==> src/rtl/ntt_pkg.sv <==
// Shared constants, FSM state types and index helper for the NTT input receiver.
package ntt_pkg;

  localparam int N_COEF = 128;
  localparam int N_BEAT = 16;
  localparam int COEF_W = 4;
  localparam int OUT_W  = 16;

  typedef enum logic [1:0] {
    W_IDLE = 2'd0,
    W_FILL = 2'd1,
    W_DROP = 2'd2
  } wr_state_t;

  typedef enum logic {
    R_IDLE   = 1'b0,
    R_STREAM = 1'b1
  } rd_state_t;

  function automatic logic [6:0] bitrev7(input logic [6:0] v);
    logic [6:0] r;
    for (int i = 0; i < 7; i++) r[i] = v[6-i];
    return r;
  endfunction

endpackage

==> src/rtl/ntt_rx_bank.sv <==
// One frame buffer: 16 beats of 32 bits, written per beat, read per 4-bit coefficient.
module ntt_rx_bank
  import ntt_pkg::*;
(
  input  logic              clk1,
  input  logic              we,
  input  logic [3:0]        waddr,
  input  logic [31:0]       wdata,
  input  logic [6:0]        ridx,
  output logic [COEF_W-1:0] rdata
);

  logic [31:0] mem [N_BEAT];
  logic [31:0] word;

  always_ff @(posedge clk1) begin
    if (we) mem[waddr] <= wdata;
  end

  assign word  = mem[ridx[6:3]];
  assign rdata = word[{ridx[2:0], 2'b00} +: COEF_W];

endmodule

==> src/rtl/ntt_in_receiver.sv <==
// Ping-pong frame receiver: captures 16-beat input frames and replays 128 coefficients.
//   state    | meaning
//   W_IDLE   | waiting for the first beat of a frame
//   W_FILL   | storing beats 2..16 into the write bank
//   W_DROP   | discarding a frame that found no free bank
//   R_IDLE   | one-cycle gap; waiting for the read bank to be full
//   R_STREAM | presenting coefficients of the read bank downstream
module ntt_in_receiver
  import ntt_pkg::*;
#(
  parameter int BIT_REV = 0
) (
  input  logic        clk1,
  input  logic        rst_n,
  input  logic        in_valid,
  input  logic [31:0] in_data,
  output logic        coef_valid,
  input  logic        coef_ready,
  output logic [15:0] coef_data,
  output logic [6:0]  coef_idx,
  output logic        coef_last,
  output logic        frame_err,
  output logic        ovf_err
);

  localparam bit BR = (BIT_REV != 0);

  wr_state_t   wr_state, wr_state_nxt;
  logic [3:0]  wr_cnt, wr_cnt_nxt;
  logic        wr_bank, wr_bank_nxt;
  logic [1:0]  full, full_nxt, full_rel;
  logic        frame_err_nxt, ovf_err_nxt;
  logic [1:0]  bank_we;
  logic [3:0]  bank_waddr;

  rd_state_t   rd_state, rd_state_nxt;
  logic [6:0]  rd_cnt, rd_cnt_nxt;
  logic        rd_bank, rd_bank_nxt;
  logic        release_bank;
  logic        xfer;
  logic        rd_at_last;
  logic [6:0]  map_idx;
  logic [COEF_W-1:0] nib0, nib1, nib;

  assign coef_valid = (rd_state == R_STREAM);
  assign xfer       = coef_valid & coef_ready;
  assign rd_at_last = (rd_cnt == 7'(N_COEF - 1));
  assign map_idx    = BR ? bitrev7(rd_cnt) : rd_cnt;

  always_comb begin
    rd_state_nxt = rd_state;
    rd_cnt_nxt   = rd_cnt;
    rd_bank_nxt  = rd_bank;
    release_bank = 1'b0;
    case (rd_state)
      R_IDLE: begin
        if (full[rd_bank]) begin
          rd_state_nxt = R_STREAM;
          rd_cnt_nxt   = 7'd0;
        end
      end
      R_STREAM: begin
        if (xfer) begin
          rd_cnt_nxt = rd_cnt + 7'd1;
          if (rd_at_last) begin
            release_bank = 1'b1;
            rd_bank_nxt  = ~rd_bank;
            rd_state_nxt = R_IDLE;
          end
        end
      end
      default: rd_state_nxt = R_IDLE;
    endcase
  end

  // A bank freed by this cycle's final transfer is already available to a new frame.
  always_comb begin
    full_rel = full;
    if (release_bank) full_rel[rd_bank] = 1'b0;
  end

  always_comb begin
    wr_state_nxt  = wr_state;
    wr_cnt_nxt    = wr_cnt;
    wr_bank_nxt   = wr_bank;
    full_nxt      = full_rel;
    frame_err_nxt = 1'b0;
    ovf_err_nxt   = 1'b0;
    bank_we       = 2'b00;
    bank_waddr    = wr_cnt;
    case (wr_state)
      W_IDLE: begin
        if (in_valid) begin
          wr_cnt_nxt = 4'd1;
          if (!full_rel[wr_bank]) begin
            bank_we[wr_bank] = 1'b1;
            bank_waddr       = 4'd0;
            wr_state_nxt     = W_FILL;
          end else begin
            ovf_err_nxt  = 1'b1;
            wr_state_nxt = W_DROP;
          end
        end
      end
      W_FILL: begin
        if (in_valid) begin
          bank_we[wr_bank] = 1'b1;
          if (wr_cnt == 4'd15) begin
            full_nxt[wr_bank] = 1'b1;
            wr_bank_nxt       = ~wr_bank;
            wr_cnt_nxt        = 4'd0;
            wr_state_nxt      = W_IDLE;
          end else begin
            wr_cnt_nxt = wr_cnt + 4'd1;
          end
        end else begin
          frame_err_nxt = 1'b1;
          wr_cnt_nxt    = 4'd0;
          wr_state_nxt  = W_IDLE;
        end
      end
      W_DROP: begin
        if (in_valid && wr_cnt != 4'd15) begin
          wr_cnt_nxt = wr_cnt + 4'd1;
        end else begin
          wr_cnt_nxt   = 4'd0;
          wr_state_nxt = W_IDLE;
        end
      end
      default: begin
        wr_cnt_nxt   = 4'd0;
        wr_state_nxt = W_IDLE;
      end
    endcase
  end

  always_ff @(posedge clk1) begin
    if (!rst_n) begin
      wr_state  <= W_IDLE;
      wr_cnt    <= 4'd0;
      wr_bank   <= 1'b0;
      full      <= 2'b00;
      frame_err <= 1'b0;
      ovf_err   <= 1'b0;
      rd_state  <= R_IDLE;
      rd_cnt    <= 7'd0;
      rd_bank   <= 1'b0;
    end else begin
      wr_state  <= wr_state_nxt;
      wr_cnt    <= wr_cnt_nxt;
      wr_bank   <= wr_bank_nxt;
      full      <= full_nxt;
      frame_err <= frame_err_nxt;
      ovf_err   <= ovf_err_nxt;
      rd_state  <= rd_state_nxt;
      rd_cnt    <= rd_cnt_nxt;
      rd_bank   <= rd_bank_nxt;
    end
  end

  ntt_rx_bank u_bank0 (
    .clk1  (clk1),
    .we    (bank_we[0]),
    .waddr (bank_waddr),
    .wdata (in_data),
    .ridx  (map_idx),
    .rdata (nib0)
  );

  ntt_rx_bank u_bank1 (
    .clk1  (clk1),
    .we    (bank_we[1]),
    .waddr (bank_waddr),
    .wdata (in_data),
    .ridx  (map_idx),
    .rdata (nib1)
  );

  assign nib       = rd_bank ? nib1 : nib0;
  assign coef_data = coef_valid ? {{(OUT_W-COEF_W){1'b0}}, nib} : '0;
  assign coef_idx  = coef_valid ? map_idx : 7'd0;
  assign coef_last = coef_valid & rd_at_last;

endmodule

==> config.mk <==
export PLATFORM = ihp-sg13g2
export DESIGN_NAME = ntt_in_receiver
export DESIGN_NICKNAME = d
export VERILOG_FILES = /design/src/rtl/ntt_pkg.sv /design/src/rtl/ntt_rx_bank.sv /design/src/rtl/ntt_in_receiver.sv
export SDC_FILE = /design/constraint.sdc
export NUM_CORES = 1
export LEC_CHECK = 0
export ABC_AREA = 1
export BUFFER_PORTS_ARGS = -buffer_cell sg13g2_buf_1
export CELL_PAD_IN_SITES_DETAIL_PLACEMENT = 1
export CELL_PAD_IN_SITES_GLOBAL_PLACEMENT = 2
export CORE_AREA = 18 18 559 562
export CTS_CLUSTER_SIZE = 5
export DETAILED_ROUTE_END_ITERATION = 10
export DIE_AREA = 0 0 577 580
export GPL_TIMING_DRIVEN = 0
export PLACE_DENSITY = 0.77
export SETUP_SLACK_MARGIN = 0.4
export SYNTH_ARGS = -nofsm -noshare
export SYNTH_HDL_FRONTEND = slang
export SYNTH_SLANG_ARGS = --single-unit
==> constraint.sdc <==
create_clock -name clk1 -period 1.6 [get_ports clk1]
set_input_delay 0.24 -clock clk1 [delete_from_list [all_inputs] [get_ports clk1]]
set_output_delay 0.24 -clock clk1 [all_outputs]
set_load 0.1 [all_outputs]
* Word-level counts from Yosys, hierarchy flattened
Memories as Yosys holds them, arrays and structs flattened. A register that Yosys moved wholly into a read port is not among the register bits.
Index checks and enable logic that the tools add are counted.
** Operators by class
- Add/subtract/negate cells :: 2
- Order comparisons :: 4
- Equality and inequality tests :: 10
- Shifts and indexed selects :: 2
- Multiplexer cells :: 53
- Bitwise logic cells :: 8
- Reduce and logical (&&, ||, !) cells :: 10
** Operators with widths (number)
- 32-bit by 6-bit variable part select with 4-bit output :: 2
- 4-bit two-way mux :: 13
- 2-bit two-way mux :: 12
- 7-bit two-way mux :: 3
- 1-bit two-way mux :: 18
- 7-bit case mux with 2 select lines :: 1
- 4-bit case mux with 3 select lines :: 1
- 3-bit AND reduction :: 4
- 7-bit by 1-bit adder with 7-bit output, second input constant :: 1
- 7-bit == test, second input constant :: 1
- 2-bit inequality test, second input constant :: 3
- 2-bit case mux with 3 select lines :: 1
- 4-bit by 1-bit adder with 4-bit output, second input constant :: 1
- 4-bit == test, second input constant :: 1
- 1-bit by 2-bit < comparator with 1-bit output, second input constant :: 2
- 4-bit inequality test, second input constant :: 1
- 2-bit case mux with 2 select lines :: 1
- 2-bit AND reduction :: 2
- 1-bit logical AND :: 3
- 3-bit inequality test, second input constant :: 1
- 1-bit NOT :: 3
- 1-bit AND :: 2
- 2-bit AND :: 1
- 1-bit demux with 1-bit select :: 2
- 8 further kinds :: 9
** Storage, ports and cells
- Bits in registers :: 20
- Bits in writable memories :: 1024
- Bits of input ports :: 36
- Output and inout port bits :: 27
- Word-level logic and storage cells :: 100
- Memories :: 2
** Memory list
- u_bank0.mem :: words 16, width 32, read ports 1, clocked after memory_dff 1, wr ports 1, line ntt_rx_bank.sv:13 : logic [31:0] mem [N_BEAT];
- u_bank1.mem :: words 16, width 32, read ports 1, clocked after memory_dff 1, wr ports 1, line ntt_rx_bank.sv:13

* Depth between registers and ports, before layout
Gate-level depths: netlist of the first run.
- Depth in word-level cells :: 14
- Depth in mapped cells :: 19
- Depth with buffers taken out :: 14

* Modules after synthesis
A second synthesis of the first run with hierarchy kept.
** Second synthesis, totals
- Cell total of the unflattened synthesis :: 6184
- Area, all modules :: 96792.8 µm²
** Modules (own cells, without submodules)
- ntt_rx_bank at u_bank0 :: times used 1, cells an instance 3009, area an instance 47696.9 µm², seq. area each 25082.3 µm²
- ntt_rx_bank at u_bank1 :: times used 1, cells an instance 3001, area an instance 46893.2 µm², seq. area each 25082.3 µm²
- ntt_in_receiver :: times used 1, cells an instance 174, area an instance 2202.6 µm², seq. area each 979.8 µm²

* Worst setup path before layout of the first run
Ideal clock, no wire load.
- Kind :: register to output
- Start :: reg with a tool-made name
- End :: out coef_data[3]
- Data arrival time :: 1.935 ns
- Required time :: 1.360 ns
- Path slack :: -0.575 ns
- Stages on the path, launching flop included :: 15
- Path buffers :: 5
- Path through :: dfrbpq_1 > buf_1 > inv_1 > buf_2 > buf_2 > buf_1 > buf_1 > o21ai_1 > o21ai_1 > nand3_1 > a21oi_1 > nor3_1 > nand2_1 > nand3_1 > a21oi_1
** RTL lines
- to (decl) :: line ntt_in_receiver.sv:19 : output logic [15:0] coef_data,

==> impl_metrics.env, run 1 <==
export IMPL_fin_hold_ws_ns=0.0889
export IMPL_h_tree_depth=5
export IMPL_finalSetupTns_ns=-838.10
export IMPL_dieArea_um2=335000
export IMPL_syn_area_um2=102000
export IMPL_max_freq_mhz=306
export IMPL_intPower_mw=62.2
export IMPL_rsz0062_at_grt="true"
export IMPL_numCtsBuffers=259
export IMPL_grt_antenna_before_repair=26
export IMPL_grt_max_degree=17
export IMPL_nWellTaps=0
export IMPL_seq_area_frac_synth_pct=50.5
export IMPL_end_kind="output port"
export IMPL_required_ns=1.36
export IMPL_drv_fanout=8
export IMPL_cts_tree="built"
export IMPL_wire_per_inst_um=62.2
export IMPL_dr_pass1_iters=5
export IMPL_grt_pass1_wl_um=708000
export IMPL_criticalPathCategory="flop to output port"
export IMPL_n_fill_cell=19600
export IMPL_grt_total_usage_pct=21.2
export IMPL_clkLatencyLatePin_ns=0.47
export IMPL_fin_worst_skew_ns=0.0135
export IMPL_yosys_area_top_type="dfrbpq_1"
export IMPL_drc=0
export IMPL_num_rows=143
export IMPL_drive_above_1_share_pct=15.1
export IMPL_syn_avg_cell_area_um2=14.7
export IMPL_setup_violations=1046
export IMPL_dp_hpwl_um=443000
export IMPL_crit_fanout=8
export IMPL_power_leakage_nw=9670
export IMPL_slew_headroom_pct=71.3
export IMPL_status="finished, violations left"
export IMPL_fin_nets=9157
export IMPL_area_growth_pct=40.4
export IMPL_vdd_drop_max_v=0.0486
export IMPL_io_buffers=16
export IMPL_ys_seq_elements=1048
export IMPL_p_clk_share_pct=47.3
export IMPL_hold_class="input port to flop"
export IMPL_worst_slack_ns=-1.66
export IMPL_worst_pin_slew_ns=0.721
export IMPL_die_w_um=577
export IMPL_finalCriticalPeriod_ns=3.26
export IMPL_drv_cap=0
export IMPL_synth_cell_type_count=28
export IMPL_min_period_over_period_pct=204
export IMPL_p_sw_mw=13.5
export IMPL_first_global_vias=58400
export IMPL_synth_top_cell_area_share_pct=50.5
export IMPL_clk_pin_slew_ns=0.02
export IMPL_finalHoldViolCount=0
export IMPL_cts_sinks=1048
export IMPL_grt_overflow_total=0
export IMPL_pwr_share_seq_pct=48.6
export IMPL_vias_per_cell=6.98
export IMPL_crit_arrival_ns=3.02
export IMPL_slew_viol_final=0
export IMPL_switching_share_pct=17.8
export IMPL_combPwrFrac_pct=4.1
export IMPL_cp_start_kind="flop"
export IMPL_place_congestion=0.596
export IMPL_root_buffer="buf_16"
export IMPL_num_io_pins=63
export IMPL_die_y_um=580
export IMPL_core_um2=292000
export IMPL_routed_wl_um=570000
export IMPL_failed_checks="max-fanout violations, negative setup slack"
export IMPL_drtAntennaViolNets=0
export IMPL_ys_warn_count=1
export IMPL_syn_inst=6920
export IMPL_synth_area_leaders="dfrbpq_1, nand2_1, nand3_1"
export IMPL_vias=63900
export IMPL_drt_iter0_markers=8058
export IMPL_cts_buffer_depth=4
export IMPL_powerDensity_nw_per_um2=531
export IMPL_start_util_pct=34.8
-- cells by family (layout without fill, tap and decap cells) --
family,Yosys count,after routing,synth area share (%)
simple gates,4327,4327,35.2
buf+inv,926,2087,8.73
flops,1048,1048,50.5
other cells,2,1079,0.0143
compound gates,617,617,5.55
-- worst max-delay path, cell delays in order (launching register included) --
cell and delay, ns:
dfrbpq_2 0.19, buf_8 0.09, inv_1 0.05, buf_1 0.12, buf_4 0.22, buf_1 0.26, buf_2 0.42, nand3_1 0.31
nand3_1 0.10, a21oi_1 0.08, nor2_1 0.12, nand3_1 0.24, nand3_1 0.10, a21oi_2 0.11, buf_8 0.14
-- power groups by stage --
stage                     registers [mW]  clock network (mW)  logic (mW)
after CTS                           36.8                35.4        2.71
after global routing                36.9                36.5        3.25
final                               36.8                35.8        3.07
after global placement              37.1                   0        2.40
after floorplan                     36.9                   0        1.63
after detailed placement            37.1                   0        2.62
-- stage by stage --
stage | utilization [%] | worst slack, ns | area, µm² | power, mW | std cells
6_report | 48.9 | -1.66 | 143000 | 75.8 | 9158
5_1_grt | 48.9 | -1.89 | 143000 | 76.6 | 9154
4_1_cts | 47.1 | -1.75 | 138000 | 74.9 | 9026
3_5_place_dp | 39.8 | -3.51 | 116000 | 39.7 | 8620
3_3_place_gp | 38.3 | -2.43 | 112000 | 39.4 | 7994
2_1_floorplan | - | -0.173 | 112000 | 38.5 | 7978
-- state kept, by name, summed over array words and instances (netlist names), named ones only --
name         cells
u_bank1.mem    512
coef_valid       1
wr_cnt           4
wr_state         2
full             2
rd_bank          1
u_bank0.mem    512
ovf_err          1
wr_bank          1
map_idx          7
frame_err        1
-- final cells by class --
type	instances	area, µm²	area share, %
Sequential cell	1048	51300	36.0
Multi-Input combinational cell	4944	41900	29.3
Timing Repair Buffer	882	14400	10.1
Buffer	710	13700	9.59
Clock buffer	278	12400	8.70
Tie cell	1060	7690	5.39
Inverter	216	1200	0.841
Antenna cell	19	103	0.0725
Clock inverter	1	7.26	0.00508
-- worst paths after layout --
check | slack, ns | startpoint | cells past startpoint | endpoint
max | -1.66 | flop | 14 | coef_data[2]
min reg2reg | 0.28 | u_bank1.mem[9][3] | 2 | u_bank1.mem[9][3]
min | 0.09 | in_data[27] | 3 | u_bank1.mem[14][27]
max reg2reg | -1.15 | map_idx[1] | 24 | u_bank0.mem[14][3]
-- Yosys cell counts (all sizes together) --
cell type,count
nand2,2007
nand3,1419
dfrbpq,1048
buf,710
nand2b,676
o21ai,373
a21oi,224
inv,216
nand4,129
nor2,64
nor3,16
a22oi,13
nor2b,10
a21o,6
and3,3
nand3b,2
a221oi,1
nor4,1
tiehi,1
tielo,1
-- placed cells by master, fill, tap and decap left out, drive strengths merged --
master / n
nand2b: 676
nor4: 1
inv: 217
nand3: 1419
nor3: 16
nand4: 129
a221oi: 1
tiehi: 1048
a22oi: 13
and3: 3
dlygate4sd3: 24
buf: 1846
nor2: 64
dfrbpq: 1048
a21o: 6
o21ai: 373
nand3b: 2
nand2: 2007
antennanp: 19
nor2b: 10
tielo: 12
a21oi: 224
-- layer usage --
metal / vias to the layer above / wire, µm / GRT usage, %
Metal2: 31100 / 217000 / 42.3
Metal1: 27000 / - / -
Metal4: 609 / 83600 / 7.32
Metal3: 5210 / 253000 / 34.6
Metal5: - / 16400 / 1.70
-- timing repair --
item,4_1_cts,5_1_grt
gates resized for setup,1047,458
setup buffers,103,113
pin swaps,86,92
hold buffers,24,0
setup endpoints to repair,1059,1059
endpoints found under the hold margin,26,0
No activity file was read; power rests on OpenSTA's default activity.
==> run 2, diff against run 1 <==
--- a/config.mk
+++ b/config.mk
@@ -14,7 +14,7 @@
 export DETAILED_ROUTE_END_ITERATION = 10
 export DIE_AREA = 0 0 577 580
 export GPL_TIMING_DRIVEN = 0
-export PLACE_DENSITY = 0.77
+export PLACE_DENSITY = 0.74
 export SETUP_SLACK_MARGIN = 0.4
 export SYNTH_ARGS = -nofsm -noshare
 export SYNTH_HDL_FRONTEND = slang
==> constraint.sdc (replaced) <==
create_clock -name clk1 -period 3.22 [get_ports clk1]
set_input_delay 0.483 -clock clk1 [delete_from_list [all_inputs] [get_ports clk1]]
set_output_delay 0.483 -clock clk1 [all_outputs]
set_load 0.1 [all_outputs]
==> impl_metrics.env, run 2 (synthesis results as in run 1) <==
export IMPL_status="finished, violations left"
export IMPL_failed_checks="max-fanout violations, negative setup slack"
export IMPL_h_tree_depth=5
export IMPL_dieArea_um2=335000
export IMPL_criticalPathCategory="flop to output port"
export IMPL_drv_fanout=3
export IMPL_core_um2=292000
export IMPL_wl_metal2_um=223000
export IMPL_drc=0
export IMPL_post_route_util_pct=46.8
export IMPL_grt_antenna_before_repair=34
export IMPL_max_freq_mhz=289
export IMPL_vias=64200
export IMPL_place_congestion=0.592
export IMPL_min_period_over_period_pct=107
export IMPL_n_fill_cell=20000
export IMPL_cts_buffer_depth=4
export IMPL_holdBufCountCts=0
export IMPL_cts_tree="built"
export IMPL_routed_wl_um=582000
export IMPL_drt_iter0_markers=9081
export IMPL_powerDensity_nw_per_um2=274
export IMPL_root_buffer="buf_16"
export IMPL_seqCellArea_um2=51300
export IMPL_grt_overflow_total=0
export IMPL_clkLatencyLatePin_ns=0.46
export IMPL_io_buffers=16
export IMPL_die_w_um=577
export IMPL_route_metal3_wl_um=257000
export IMPL_num_io_pins=63
export IMPL_multiInputGateArea_um2=41600
export IMPL_dr_pass1_iters=5
export IMPL_cp_start_kind="flop"
export IMPL_fin_nets=9004
export IMPL_fin_worst_skew_ns=0.0114
export IMPL_die_y_um=580
export IMPL_finalHoldViolCount=0
export IMPL_vias_per_cell=7.14
export IMPL_dp_hpwl_um=457000
export IMPL_grt_total_usage_pct=21.7
export IMPL_cpLargestDelayFamily="buffers and inverters"
export IMPL_cts_sinks=1048
export IMPL_grt_max_degree=17
export IMPL_drive_above_1_share_pct=13.7
export IMPL_num_rows=143
export IMPL_power_leakage_nw=9920
export IMPL_crit_arrival_ns=2.98
export IMPL_finalSetupTns_ns=-0.863
export IMPL_finalCriticalPeriod_ns=3.46
export IMPL_clk_pin_slew_ns=0.02
export IMPL_numCtsBuffers=259
export IMPL_crit_fanout=8
export IMPL_drv_cap=0
export IMPL_nWellTaps=0
export IMPL_worst_path_buf_inv=9
export IMPL_drtAntennaViolNets=0
export IMPL_vdd_drop_max_v=0.0153
export IMPL_slowest_stage="nand4_1"
export IMPL_required_ns=2.74
export IMPL_cp_common_cell="buf_8"
export IMPL_start_util_pct=34.8
export IMPL_grt_pass1_wl_um=721000
export IMPL_power_total_mw=37.5
export IMPL_layout_commonest_cell="nand2_1"
export IMPL_worstPathCellList="buf_8 > inv_1 > buf_4 > buf_16 > buf_8 > buf_8 > buf_8 > buf_8 > nand3_1 > nand3_1 > o21ai_1 > nand2_1 > nand4_1 > a21oi_2 > nor2_2 > buf_8"
export IMPL_wire_per_inst_um=64.8
export IMPL_worst_pin_slew_ns=0.715
export IMPL_wl_metal4_um=88500
export IMPL_end_kind="output port"
export IMPL_rsz0062_at_grt="true"
export IMPL_setup_violations=4
export IMPL_first_global_vias=58300
export IMPL_hold_class="input port to flop"
export IMPL_slew_viol_final=0
export IMPL_critPathMaxStageDelay_ns=0.47
export IMPL_slew_headroom_pct=71.5
export IMPL_area_growth_pct=34.4
export IMPL_worst_slack_ns=-0.240
export IMPL_mostFrequentLayoutCells="nand2_1, nand3_1, tiehi, dfrbpq_1, nand2b_1"
## run 2: routing by layer
layer	track usage (%)	up-vias	share of wire (%)
Metal1	-	26600	-
Metal2	44.4	31200	38
Metal3	35.4	5612	44
Metal4	7.07	750	15
Metal5	1.23	-	2.5
## run 2: path summary, 6_finish.rpt
kind / startpoint / end / slack (ns) / cells past startpoint
min reg2reg: u_bank1.mem[3][29] / u_bank1.mem[3][29] / 0.28 / 2
min: in_data[30] / u_bank1.mem[14][30] / 0.23 / 3
max: flop / coef_data[1] / -0.24 / 16
max reg2reg: map_idx[2] / u_bank1.mem[9][30] / 0.44 / 20
## run 2: final cells by class
| type | instances | share of cell area [%] |
|---|---|---|
| timing repair buffer | 729 | 7.90 |
| multi-input combinational | 4944 | 30.5 |
| tie | 1060 | 5.63 |
| inverter | 216 | 0.875 |
| clock buffer | 273 | 9.06 |
| clock inverter | 1 | 0.00531 |
| antenna | 10 | 0.0398 |
| buffer | 710 | 8.49 |
| sequential | 1048 | 37.6 |
## run 2: worst reg2reg max path, delay by kind of cell (launching register included)
family                 cells  stage delay [ns]
buffers and inverters     10             1.54
and+or+nand+nor           10             0.93
DFF                        1             0.18
## run 2: where the power goes
group          switching [mW]  internal [mW]  total [mW]
registers               0.156           18.1        18.3
logic                    1.04          0.389        1.43
clock network            5.49           12.3        17.8
## run 2: what timing repair did
action / 4_1_cts / 5_1_grt
setup endpoints to repair: 959 / 707
setup buffers: 75 / 12
endpoints found under the hold margin: 0 / 0
gates resized for setup: 1336 / 105
pin swaps: 91 / 40
## run 2: per-stage QoR
step,area (µm²),setup slack (ns),std cells,hold slack [ns]
global route,137000,-0.402,8987,0.0885
CTS,136000,-0.242,8969,0.0962
global placement,109000,-1.51,7994,0.273
detailed placement,114000,-2.28,8620,0.275
finish,137000,-0.240,8991,0.231
floorplan,109000,0.802,7978,0.263
